<file path="src/rtl/bcd_pkg.sv">
// ---------------------------------------------------------------------------
// bcd_pkg
// Shared definitions for the sequential binary-to-BCD converter:
//   - BCD_NIBBLE : width of one packed BCD digit
//   - state_t    : converter FSM encoding (2'd3 is unused and recovers to IDLE)
// ---------------------------------------------------------------------------
package bcd_pkg;

  localparam int BCD_NIBBLE = 4;

  typedef enum logic [1:0] {
    ST_IDLE  = 2'd0,
    ST_SHIFT = 2'd1,
    ST_DONE  = 2'd2,
    ST_RSVD  = 2'd3
  } state_t;

endpackage

</file>
<file path="src/rtl/bcd_add3.sv">
// ---------------------------------------------------------------------------
// bcd_add3
// Combinational double-dabble nibble corrector: adds 3 to a BCD digit that is
// 5 or more so that the following left shift carries correctly into the next
// decimal digit. The result is confined to 4 bits; nothing carries out.
// Ports:
//   nibble_in  in  4  BCD digit before correction
//   nibble_out out 4  corrected digit
// ---------------------------------------------------------------------------
module bcd_add3
  import bcd_pkg::*;
(
  input  logic [BCD_NIBBLE-1:0] nibble_in,
  output logic [BCD_NIBBLE-1:0] nibble_out
);

  assign nibble_out = (nibble_in >= 4'd5) ? (nibble_in + 4'd3) : nibble_in;

endmodule

</file>
<file path="src/rtl/bin8_to_bcd_seq.sv">
// ---------------------------------------------------------------------------
// bin8_to_bcd_seq
// Sequential shift-and-add-3 (double-dabble) binary-to-BCD converter. Takes
// the 8-bit product of the 4x4 multiplier and produces packed hundreds/tens/
// ones digits for the display stage. One conversion in flight at a time.
// Ports:
//   clk    in   1          rising-edge clock
//   rst    in   1          asynchronous active-high reset
//   start  in   1          conversion request, only honoured in IDLE
//   bin    in   WIDTH      binary value, captured on the accept edge
//   busy   out  1          high while shifting
//   done   out  1          one-cycle pulse, bcd valid from this cycle on
//   bcd    out  4*DIGITS   [11:8] hundreds, [7:4] tens, [3:0] ones
// ---------------------------------------------------------------------------
module bin8_to_bcd_seq
  import bcd_pkg::*;
#(
  parameter int WIDTH  = 8,
  parameter int DIGITS = 3
) (
  input  logic                       clk,
  input  logic                       rst,
  input  logic                       start,
  input  logic [WIDTH-1:0]           bin,
  output logic                       busy,
  output logic                       done,
  output logic [BCD_NIBBLE*DIGITS-1:0] bcd
);

  localparam int BCD_W = BCD_NIBBLE * DIGITS;
  localparam int SR_W  = BCD_W + WIDTH;
  localparam int CNT_W = $clog2(WIDTH + 1);

  localparam logic [CNT_W-1:0] LAST_CNT = CNT_W'(WIDTH - 1);
  localparam logic [CNT_W-1:0] ONE_CNT  = CNT_W'(1);

  state_t            state;
  state_t            state_next;
  logic [SR_W-1:0]   shift_reg;
  logic [SR_W-1:0]   corrected;
  logic [SR_W-1:0]   shifted;
  logic [CNT_W-1:0]  count;
  logic              last_shift;

  // Per-digit add-3 correction; the binary part of the register passes as-is.
  for (genvar i = 0; i < DIGITS; i++) begin : g_digit
    bcd_add3 u_add3 (
      .nibble_in  (shift_reg[WIDTH + BCD_NIBBLE*i +: BCD_NIBBLE]),
      .nibble_out (corrected[WIDTH + BCD_NIBBLE*i +: BCD_NIBBLE])
    );
  end

  assign corrected[WIDTH-1:0] = shift_reg[WIDTH-1:0];
  assign shifted              = corrected << 1;

  // The shift taken while count is WIDTH-1 is the WIDTH-th and final one.
  assign last_shift = (count == LAST_CNT);

  // Next-state logic for the converter FSM.
  always_comb begin
    state_next = ST_IDLE;
    case (state)
      ST_IDLE: begin
        if (start) begin
          state_next = ST_SHIFT;
        end else begin
          state_next = ST_IDLE;
        end
      end
      ST_SHIFT: begin
        if (last_shift) begin
          state_next = ST_DONE;
        end else begin
          state_next = ST_SHIFT;
        end
      end
      ST_DONE: begin
        state_next = ST_IDLE;
      end
      default: begin
        state_next = ST_IDLE;
      end
    endcase
  end

  // State register; busy/done are registered decodes of the next state so
  // they track the state exactly and can never be high together.
  always_ff @(posedge clk or posedge rst) begin
    if (rst) begin
      state <= ST_IDLE;
      busy  <= 1'b0;
      done  <= 1'b0;
    end else begin
      state <= state_next;
      busy  <= (state_next == ST_SHIFT);
      done  <= (state_next == ST_DONE);
    end
  end

  // Datapath: load on accept, correct-and-shift while busy, capture the
  // result only on the final shift so bcd holds steady during SHIFT.
  always_ff @(posedge clk or posedge rst) begin
    if (rst) begin
      shift_reg <= {SR_W{1'b0}};
      count     <= {CNT_W{1'b0}};
      bcd       <= {BCD_W{1'b0}};
    end else begin
      case (state)
        ST_IDLE: begin
          if (start) begin
            shift_reg <= {{BCD_W{1'b0}}, bin};
            count     <= {CNT_W{1'b0}};
          end
        end
        ST_SHIFT: begin
          shift_reg <= shifted;
          count     <= count + ONE_CNT;
          if (last_shift) begin
            bcd <= shifted[SR_W-1 -: BCD_W];
          end
        end
        default: begin
          shift_reg <= shift_reg;
        end
      endcase
    end
  end

endmodule

</file>
<file path="config.mk">
export PLATFORM = asap7
export DESIGN_NAME = bin8_to_bcd_seq
export DESIGN_NICKNAME = d
export VERILOG_FILES = /design/src/rtl/bcd_pkg.sv /design/src/rtl/bcd_add3.sv /design/src/rtl/bin8_to_bcd_seq.sv
export SDC_FILE = /design/constraint.sdc
export NUM_CORES = 1
export LEC_CHECK = 0
export BUFFER_PORTS_ARGS = -buffer_cell BUFx2_ASAP7_75t_R
export CAP_MARGIN = 30
export CORE_ASPECT_RATIO = 1.75
export CORE_MARGIN = 1
export CORE_UTILIZATION = 30
export CORNER = BC
export DETAILED_ROUTE_END_ITERATION = 8
export GPL_TIMING_DRIVEN = 0
export PLACE_DENSITY_LB_ADDON = 0.2
export SLEW_MARGIN = 20
export SYNTH_ARGS = -nofsm -noshare
export SYNTH_HDL_FRONTEND = slang
export SYNTH_SLANG_ARGS = --single-unit
</file>
<file path="constraint.sdc">
# times in ps, capacitances in fF
create_clock -name clk -period 470 [get_ports clk]
set_input_delay 94 -clock clk [delete_from_list [all_inputs] [get_ports clk]]
set_output_delay 94 -clock clk [all_outputs]
set_load 1 [all_outputs]
</file>
<file path="asap7_excerpts/config.mk">
# From asap7/config.mk (excerpt)
# The design's config.mk overrides what is set with ?=.
export DONT_USE_CELLS          = *x1p*_ASAP7* *xp*_ASAP7*
export DONT_USE_CELLS          += SDF* ICG*
export IO_PLACER_H             ?= M4
export IO_PLACER_V             ?= M5
export MIN_ROUTING_LAYER       ?= M2
export MIN_CLK_ROUTING_LAYER   ?= M4
export MAX_ROUTING_LAYER       ?= M7
</file>
<file path="asap7_excerpts/tech.lef">
# From asap7/lef/asap7_tech_1x_201209.lef (excerpt)
LAYER M2
  TYPE ROUTING ;
  DIRECTION HORIZONTAL ;
  WIDTH 0.018 ;
  PITCH 0.045 0.036 ;
END M2
LAYER M3
  TYPE ROUTING ;
  DIRECTION VERTICAL ;
  PITCH 0.036 ;
  WIDTH 0.018 ;
END M3
LAYER M4
  TYPE ROUTING ;
  DIRECTION HORIZONTAL ;
  PITCH 0.048 ;
  WIDTH 0.024 ;
END M4
LAYER M5
  TYPE ROUTING ;
  DIRECTION VERTICAL ;
  PITCH 0.048 ;
  WIDTH 0.024 ;
END M5
LAYER M6
  TYPE ROUTING ;
  DIRECTION HORIZONTAL ;
  PITCH 0.064 ;
  WIDTH 0.032 ;
END M6
LAYER M7
  TYPE ROUTING ;
  DIRECTION VERTICAL ;
  PITCH 0.064 ;
  WIDTH 0.032 ;
  TYPE ROUTING ;
  DIRECTION VERTICAL ;
END M7
# From asap7/lef/asap7sc7p5t_28_R_1x_220121a.lef (excerpt)
SITE asap7sc7p5t
  CLASS CORE ;
  SIZE 0.054 BY 0.270 ;
END asap7sc7p5t
</file>
<file path="asap7_excerpts/setRC.tcl">
# From asap7/setRC.tcl (excerpt)
# kohm/um and fF/um, for estimates until the routed wires are extracted.
set_layer_rc -layer M2 -resistance 4.62311E-02 -capacitance 1.84542E-01
set_layer_rc -layer M3 -resistance 3.63251E-02 -capacitance 1.53955E-01
set_layer_rc -layer M4 -resistance 2.03083E-02 -capacitance 1.89434E-01
set_layer_rc -layer M5 -resistance 1.93005E-02 -capacitance 1.71593E-01
set_layer_rc -layer M6 -resistance 1.18619E-02 -capacitance 1.76146E-01
set_layer_rc -layer M7 -resistance 1.25311E-02 -capacitance 1.47030E-01
set_wire_rc -signal -resistance 3.23151E-02 -capacitance 1.73323E-01
set_wire_rc -clock -resistance 5.13971E-02 -capacitance 1.44549E-01
</file>
<file path="asap7_excerpts/cells.lib">
/* Excerpt of the cell library that the flow read, with its values unchanged. It holds, for a
   selection of cell families, the type with the most total area after synthesis. It also covers
   part of the worst setup path after synthesis. Some of that path's arcs have their delay table,
   with only the index points near the path's slews and loads. The other tables are samples, cut to
   their first index points. Units and nominal conditions, the same in each file, are given once.
   Other cells, attributes and tables are omitted. */
/* asap7/lib/NLDM/asap7sc7p5t_AO_RVT_FF_nldm_211120.lib.gz */
library (asap7sc7p5t_AO_RVT_FF_nldm_211120) {
  delay_model : table_lookup;
  capacitive_load_unit (1,ff);
  leakage_power_unit : "1pW";
  time_unit : "1ps";
  voltage_unit : "1V";
  input_threshold_pct_fall : 50;
  input_threshold_pct_rise : 50;
  nom_temperature : 0;
  nom_voltage : 0.77;
  output_threshold_pct_fall : 50;
  output_threshold_pct_rise : 50;
  slew_lower_threshold_pct_fall : 10;
  slew_lower_threshold_pct_rise : 10;
  slew_upper_threshold_pct_fall : 90;
  slew_upper_threshold_pct_rise : 90;
  operating_conditions (PVT_0P77V_0C) {
    process : 1;
    temperature : 0;
    voltage : 0.77;
  }
  cell (AOI21x1_ASAP7_75t_R) {
    area : 0.11664;
    leakage_power () {
      value : 80.7926;
    }
    pin (Y) {
      direction : output;
      function : "(!A1 * !B) + (!A2 * !B)";
      max_capacitance : 23.04;
    }
    pin (A1) {
      direction : input;
      capacitance : 1.23979;
    }
    pin (A2) {
      direction : input;
      capacitance : 1.08977;
    }
    pin (B) {
      direction : input;
      capacitance : 1.24162;
    }
  }
}
/* asap7/lib/NLDM/asap7sc7p5t_INVBUF_RVT_FF_nldm_220122.lib.gz */
library (asap7sc7p5t_INVBUF_RVT_FF_nldm_211120) {
  lu_table_template (delay_template_7x7_x1) {
    variable_1 : input_net_transition;
    variable_2 : total_output_net_capacitance;
  }
  cell (BUFx2_ASAP7_75t_R) {
    area : 0.0729;
    pin (Y) {
      direction : output;
      function : "A";
      max_capacitance : 92.16;
      timing () {
        related_pin : "A";
        timing_sense : positive_unate;
        timing_type : combinational;
        cell_rise (delay_template_7x7_x1) {
          index_1 ("5, 10");
          index_2 ("2.88, 5.76, 11.52");
          values ( \
            "15.1458, 19.2469, 27.0069", \
            "16.6819, 20.7855, 28.5441" \
          );
        }
      }
    }
    pin (A) {
      direction : input;
      capacitance : 0.577042;
    }
  }
  cell (BUFx3_ASAP7_75t_R) {
    area : 0.08748;
    pin (Y) {
      direction : output;
      function : "A";
      max_capacitance : 92.16;
      timing () {
        related_pin : "A";
        timing_sense : positive_unate;
        timing_type : combinational;
        cell_rise (delay_template_7x7_x1) {
          index_1 ("10, 20, 40");
          index_2 ("11.52, 23.04");
          values ( \
            "22.9715, 33.2555", \
            "25.6585, 35.9459", \
            "29.4169, 39.6587" \
          );
        }
      }
    }
    pin (A) {
      direction : input;
      capacitance : 0.693513;
    }
  }
}
/* asap7/lib/NLDM/asap7sc7p5t_OA_RVT_FF_nldm_211120.lib.gz */
library (asap7sc7p5t_OA_RVT_FF_nldm_211120) {
  lu_table_template (delay_template_7x7_x1) {
    variable_1 : input_net_transition;
    variable_2 : total_output_net_capacitance;
  }
  cell (OA21x2_ASAP7_75t_R) {
    area : 0.10206;
    pin (Y) {
      direction : output;
      function : "(A1 * B) + (A2 * B)";
      max_capacitance : 92.16;
      timing () {
        related_pin : "A2";
        timing_sense : positive_unate;
        timing_type : combinational;
        cell_rise (delay_template_7x7_x1) {
          index_1 ("5, 10");
          index_2 ("1.44, 2.88");
          values ( \
            "15.2143, 17.7537", \
            "16.5926, 19.1316" \
          );
        }
      }
    }
    pin (A1) {
      direction : input;
      capacitance : 0.618357;
    }
    pin (A2) {
      direction : input;
      capacitance : 0.64849;
    }
    pin (B) {
      direction : input;
      capacitance : 0.636321;
    }
  }
  cell (OAI22x1_ASAP7_75t_R) {
    area : 0.1458;
    leakage_power () {
      value : 120.078;
    }
    pin (Y) {
      direction : output;
      function : "(!A1 * !A2) + (!B1 * !B2)";
      max_capacitance : 46.08;
    }
    pin (A1) {
      direction : input;
      capacitance : 1.19764;
    }
    pin (A2) {
      direction : input;
      capacitance : 1.33519;
    }
    pin (B1) {
      direction : input;
      capacitance : 1.10439;
    }
    pin (B2) {
      direction : input;
      capacitance : 1.24926;
    }
  }
}
/* asap7/lib/NLDM/asap7sc7p5t_SIMPLE_RVT_FF_nldm_211120.lib.gz */
library (asap7sc7p5t_SIMPLE_RVT_FF_nldm_250407) {
  lu_table_template (delay_template_7x7) {
    variable_1 : input_net_transition;
    variable_2 : total_output_net_capacitance;
  }
  cell (AND2x2_ASAP7_75t_R) {
    area : 0.08748;
    pin (Y) {
      direction : output;
      function : "(A * B)";
      max_capacitance : 92.16;
      timing () {
        related_pin : "A";
        timing_sense : positive_unate;
        timing_type : combinational;
        cell_rise (delay_template_7x7) {
          index_1 ("20, 40, 80");
          index_2 ("1.44, 2.88, 5.76");
          values ( \
            "17.3846, 19.9057, 24.2429", \
            "19.8962, 22.4671, 26.8813", \
            "23.2849, 25.939, 30.4172" \
          );
        }
      }
    }
    pin (A) {
      direction : input;
      capacitance : 0.565527;
    }
    pin (B) {
      direction : input;
      capacitance : 0.577011;
    }
  }
}
/* asap7/lib/NLDM/asap7sc7p5t_SEQ_RVT_FF_nldm_220123.lib */
library (asap7sc7p5t_SEQ_RVT_FF_nldm_220123) {
  power_lut_template (passive_power_template_7x1) {
    variable_1 : input_transition_time;
  }
  cell (DFFASRHQNx1_ASAP7_75t_R) {
    area : 0.37908;
    leakage_power () {
      value : 190.671;
    }
    pin (QN) {
      direction : output;
      function : "IQN";
      max_capacitance : 46.08;
    }
    pin (CLK) {
      direction : input;
      capacitance : 0.503152;
      internal_power () {
        when : "(!D * !RESETN * !SETN * !QN)";
        rise_power (passive_power_template_7x1) {
          index_1 ("5, 10");
          values ( \
            "0.3345, 0.32966" \
          );
        }
      }
    }
    pin (D) {
      direction : input;
      capacitance : 0.623429;
    }
    pin (RESETN) {
      direction : input;
      capacitance : 0.802909;
    }
    pin (SETN) {
      direction : input;
      capacitance : 1.16446;
    }
    ff (IQN,IQNN) {
      clear : "!SETN";
      clocked_on : "CLK";
      next_state : "!D";
      preset : "!RESETN";
    }
  }
}
</file>
== The excerpt's cells in the synthesized netlist ==
Instances and area
  DFFASRHQNx1: count 38, area 14.405 sq um
  AOI21x1: count 15, area 1.750 sq um
  OAI22x1: count 11, area 1.604 sq um
  OA21x2: count 11, area 1.123 sq um
  BUFx2: count 8, area 0.583 sq um
  AND2x2: count 6, area 0.525 sq um
  BUFx3: count 1, area 0.087 sq um
  other types (21): count 107, area 9.069 sq um
  all cells: count 197, area 29.145 sq um

== Worst setup path after synthesis, arc by arc ==
No wires, ideal clock.
Start of the path
  kind: input port to flip-flop
  arrival at the input port: 94.0 ps
Arc by arc
  OA21x2: arc A2 to Y, edges rise to rise, input slew 0.0 ps, load capacitance 0.58 fF, cell delay 12.3 ps, arrival at the output 106.3 ps
  BUFx2: arc A to Y, edges rise to rise, input slew 6.5 ps, load capacitance 5.84 fF, cell delay 19.8 ps, arrival at the output 126.1 ps
  BUFx3: arc A to Y, edges rise to rise, input slew 20.2 ps, load capacitance 12.58 fF, cell delay 26.6 ps, arrival at the output 152.8 ps
  AND2x2: arc A to Y, edges rise to rise, input slew 28.2 ps, load capacitance 0.62 fF, cell delay 17.0 ps, arrival at the output 169.7 ps
End of the path
  data arrival time: 169.7 ps
  required time: 455.3 ps
  path slack: 285.6 ps

==> key figures <==
Route
  – Iter 0 DRT Violations: 54
  – DRC Markers: 0
  – Via density: 5.37
  – M4 wire len: 32 um
  – M2 WL: 192 um
  – Wire length on M3: 307 um
  – Routed WL: 553 um
  – DRT antenna net count: 0
  – Vias: 1944
  – DRT Pass-1 Iters: 2
  – WL per Instance: 1.53 um

Clocking
  – CTS hold repair buffers: 0
  – TritonCTS buffer count: 5
  – Worst skew pair latency: 42 ps
  – CTS tree: done
  – Post-CTS setup buffer count: 0
  – Clock Sinks: 38
  – # H-tree levels: 2
  – Clock buffer depth: 2
  – Root buffer cell: BUFx4
  – Clk slew on worst S/H paths: 18 ps
  – CTS resizes: 0

STA
  – Max transition margin: 71.2%
  – Final worst-path cycle share: 49.2%
  – Worst Max-Slew Pin Slew: 92.1 ps
  – Max Fclk: 4330 MHz
  – Setup TNS Final: 0 ps
  – Final hold violations: 0
  – Final WS setup: 239 ps
  – Count of final setup violators: 0
  – Skew final: 2.87 ps
  – RSZ-0062 raised after global routing: no
  – Slew Viols, Final: 0
  – Final Critical Period: 231 ps

Layout
  – Nets: 278
  – Layout cell share with drive strength beyond 1: 31.3%
  – P&R area growth vs syn: 25.8%
  – N_diodes: 0
  – Max reg flops: 20
  – Design area: 36.7 sq um

Synthesis
  – Mapped cell area: 29.1 sq um
  – Warnings from Yosys: 1
  – Asr flop ratio synth: 100%
  – Yosys cell types: 28
  – Mapped Cells: 197
  – Synth Area per Inst: 0.148 sq um
  – Yosys reg bits: 38
  – Sequential-to-total area share from yosys stat: 49.4%
  – Synth Flop Type: DFFASRHQNx1

Floorplanning
  – Core area: 93.9 sq um
  – Initial Util: 31.0%
  – I/O pins: 25
  – Die area: 142 sq um
  – Cell row count: 47
  – Die W: 9.45 um
  – Die Ht: 15.0 um

Pwr
  – Maximum vdd drop: 2.84 mV
  – Seq pwr share: 36.3%
  – Clk pwr share: 14.5%
  – P_leak: 16.7 nW
  – Psw: 0.000253 W
  – PwrDens: 18400 nW/um^2
  – Internal power: 0.000423 W
  – Combinational share of power: 49.2%
  – Sw Ratio: 37.4%
  – Total power: 0.000676 W

Outcome
  – Outcome: complete, no violations

Worst setup path
  – Crit Path Category: register to output pin
  – Worst-path maximum fanout: 10
  – Startpoint types: register
  – Setup crit end kind: output pin
  – CP arrival: 137 ps
  – Worst path required time: 376 ps

Placed design
  – Global placement routability congestion: 0.494
  – PortBufs: 24
  – Pre-CTS setup slack: 258 ps
  – Post-DP HPWL: 412 um
  – Area post-placement: 35.6 sq um

Global route
  – Vias in the first global route: 1934
  – Largest net degree at the start of global routing: 16
  – Grt total ovfl: 0
  – First-pass GRT wire length: 908 um
  – Overall Global Routing Usage: 5.12%

Job
  – Max Cap Viol: 0

Worst hold path
  – Hold Path Class: register to register
-- critical path, cell delays in order (launching register included) --
cell and delay [ps]:
DFFASRHQNx1 43, BUFx4f 21, INVx4 12, BUFx2 16
-- cell families (layout without fill, tap and decap cells) --
| group | Yosys count | in the layout | synth area share (%) |
|---|---|---|---|
| AOI/OAI and AO/OA | 68 | 68 | 26.1 |
| xor gates and xnor gates | 2 | 2 | 1.10 |
| buffers and inverters | 44 | 78 | 9.20 |
| DFF | 38 | 38 | 49.4 |
| other | 1 | 38 | 0.150 |
| and+or+nand+nor | 44 | 44 | 14.0 |
-- final timing paths --
check | start | end | slack [ps] | depth (start not counted)
setup / recovery | done$_DFF_PP0_ | done | 239 | 3
hold / removal | bcd[7]$_DFFE_PP0P_ | bcd[7]$_DFFE_PP0P_ | 39 | 1
setup reg to reg | count[0]$_DFFE_PP0P_ | bcd[11]$_DFFE_PP0P_ | 275 | 5
hold reg to reg | bcd[7]$_DFFE_PP0P_ | bcd[7]$_DFFE_PP0P_ | 39 | 1
max in group asynchronous | rst | shift_reg[6]$_DFFE_PP0P_ | 320 | 4
min in group asynchronous | rst | shift_reg[13]$_DFFE_PP0P_ | 69 | 2
-- power groups by stage --
stage / clock network [W] / registers, W / logic [W]
after CTS: 0.000100 / 0.000246 / 0.000336
final: 0.0000981 / 0.000245 / 0.000333
after global placement: 0 / 0.000249 / 0.000332
after global routing: 0.000103 / 0.000250 / 0.000351
after floorplan: 0 / 0.000244 / 0.000285
after detailed placement: 0 / 0.000249 / 0.000335
-- layer usage --
layer / GRT usage [%] / part of all wire (%) / vias up
M3: 11.7 / 56 / 61
M5: 2.41 / 3.8 / 0
M7: 0 / 0 / -
M6: 0 / 0 / 0
M4: 1.43 / 5.8 / 16
M2: 9.23 / 35 / 1110
M1: - / - / 757
-- metrics by stage --
stage	hold WS (ps)	cells	utilization, %
3_5_place_dp	39.3	354	37.9
6_report	39.2	362	39.0
3_3_place_gp	39.0	352	37.6
2_1_floorplan	37.9	234	-
5_1_grt	40.8	362	39.0
4_1_cts	39.6	362	39.0
-- synthesized netlist by cell type, drive strengths merged (3+ instances only) --
master | instances | area share (%)
OR3 | 10 | 3.0
AOI21 | 15 | 6.0
NAND2 | 10 | 3.0
OA211 | 10 | 4.0
BUF | 12 | 4.1
AO21 | 17 | 5.1
OAI21 | 3 | 1.2
OA21 | 11 | 3.9
NOR2 | 6 | 1.8
DFFASRHQN | 38 | 49
AND3 | 4 | 1.2
AND2 | 9 | 3.3
OAI22 | 11 | 5.5
INV | 32 | 5.1
-- layout make-up --
| cell class | instances | area, sq um |
|---|---|---|
| timing repair buffer | 26 | 2.10 |
| clock buffer | 7 | 0.977 |
| buffer | 12 | 1.20 |
| fill | 517 | 57.2 |
| multi-input combinational | 114 | 12.0 |
| tie | 38 | 1.66 |
| inverter | 32 | 1.49 |
| tap | 94 | 2.74 |
| clock inverter | 1 | 0.0729 |
| sequential | 38 | 14.4 |
-- cell usage in the layout, fill, tap and decap left out, drive strengths merged, types with 3 or more instances in the layout --
master	netlist	final
AND2	9	9
AND3	4	4
AO21	17	17
AOI21	15	15
BUF	12	45
DFFASRHQN	38	38
INV	32	33
NAND2	10	10
NOR2	6	6
OA21	11	11
OA211	10	10
OAI21	3	3
OAI22	11	11
OR3	10	10
TIEHI	1	38
(Power assumes the default switching activity.)
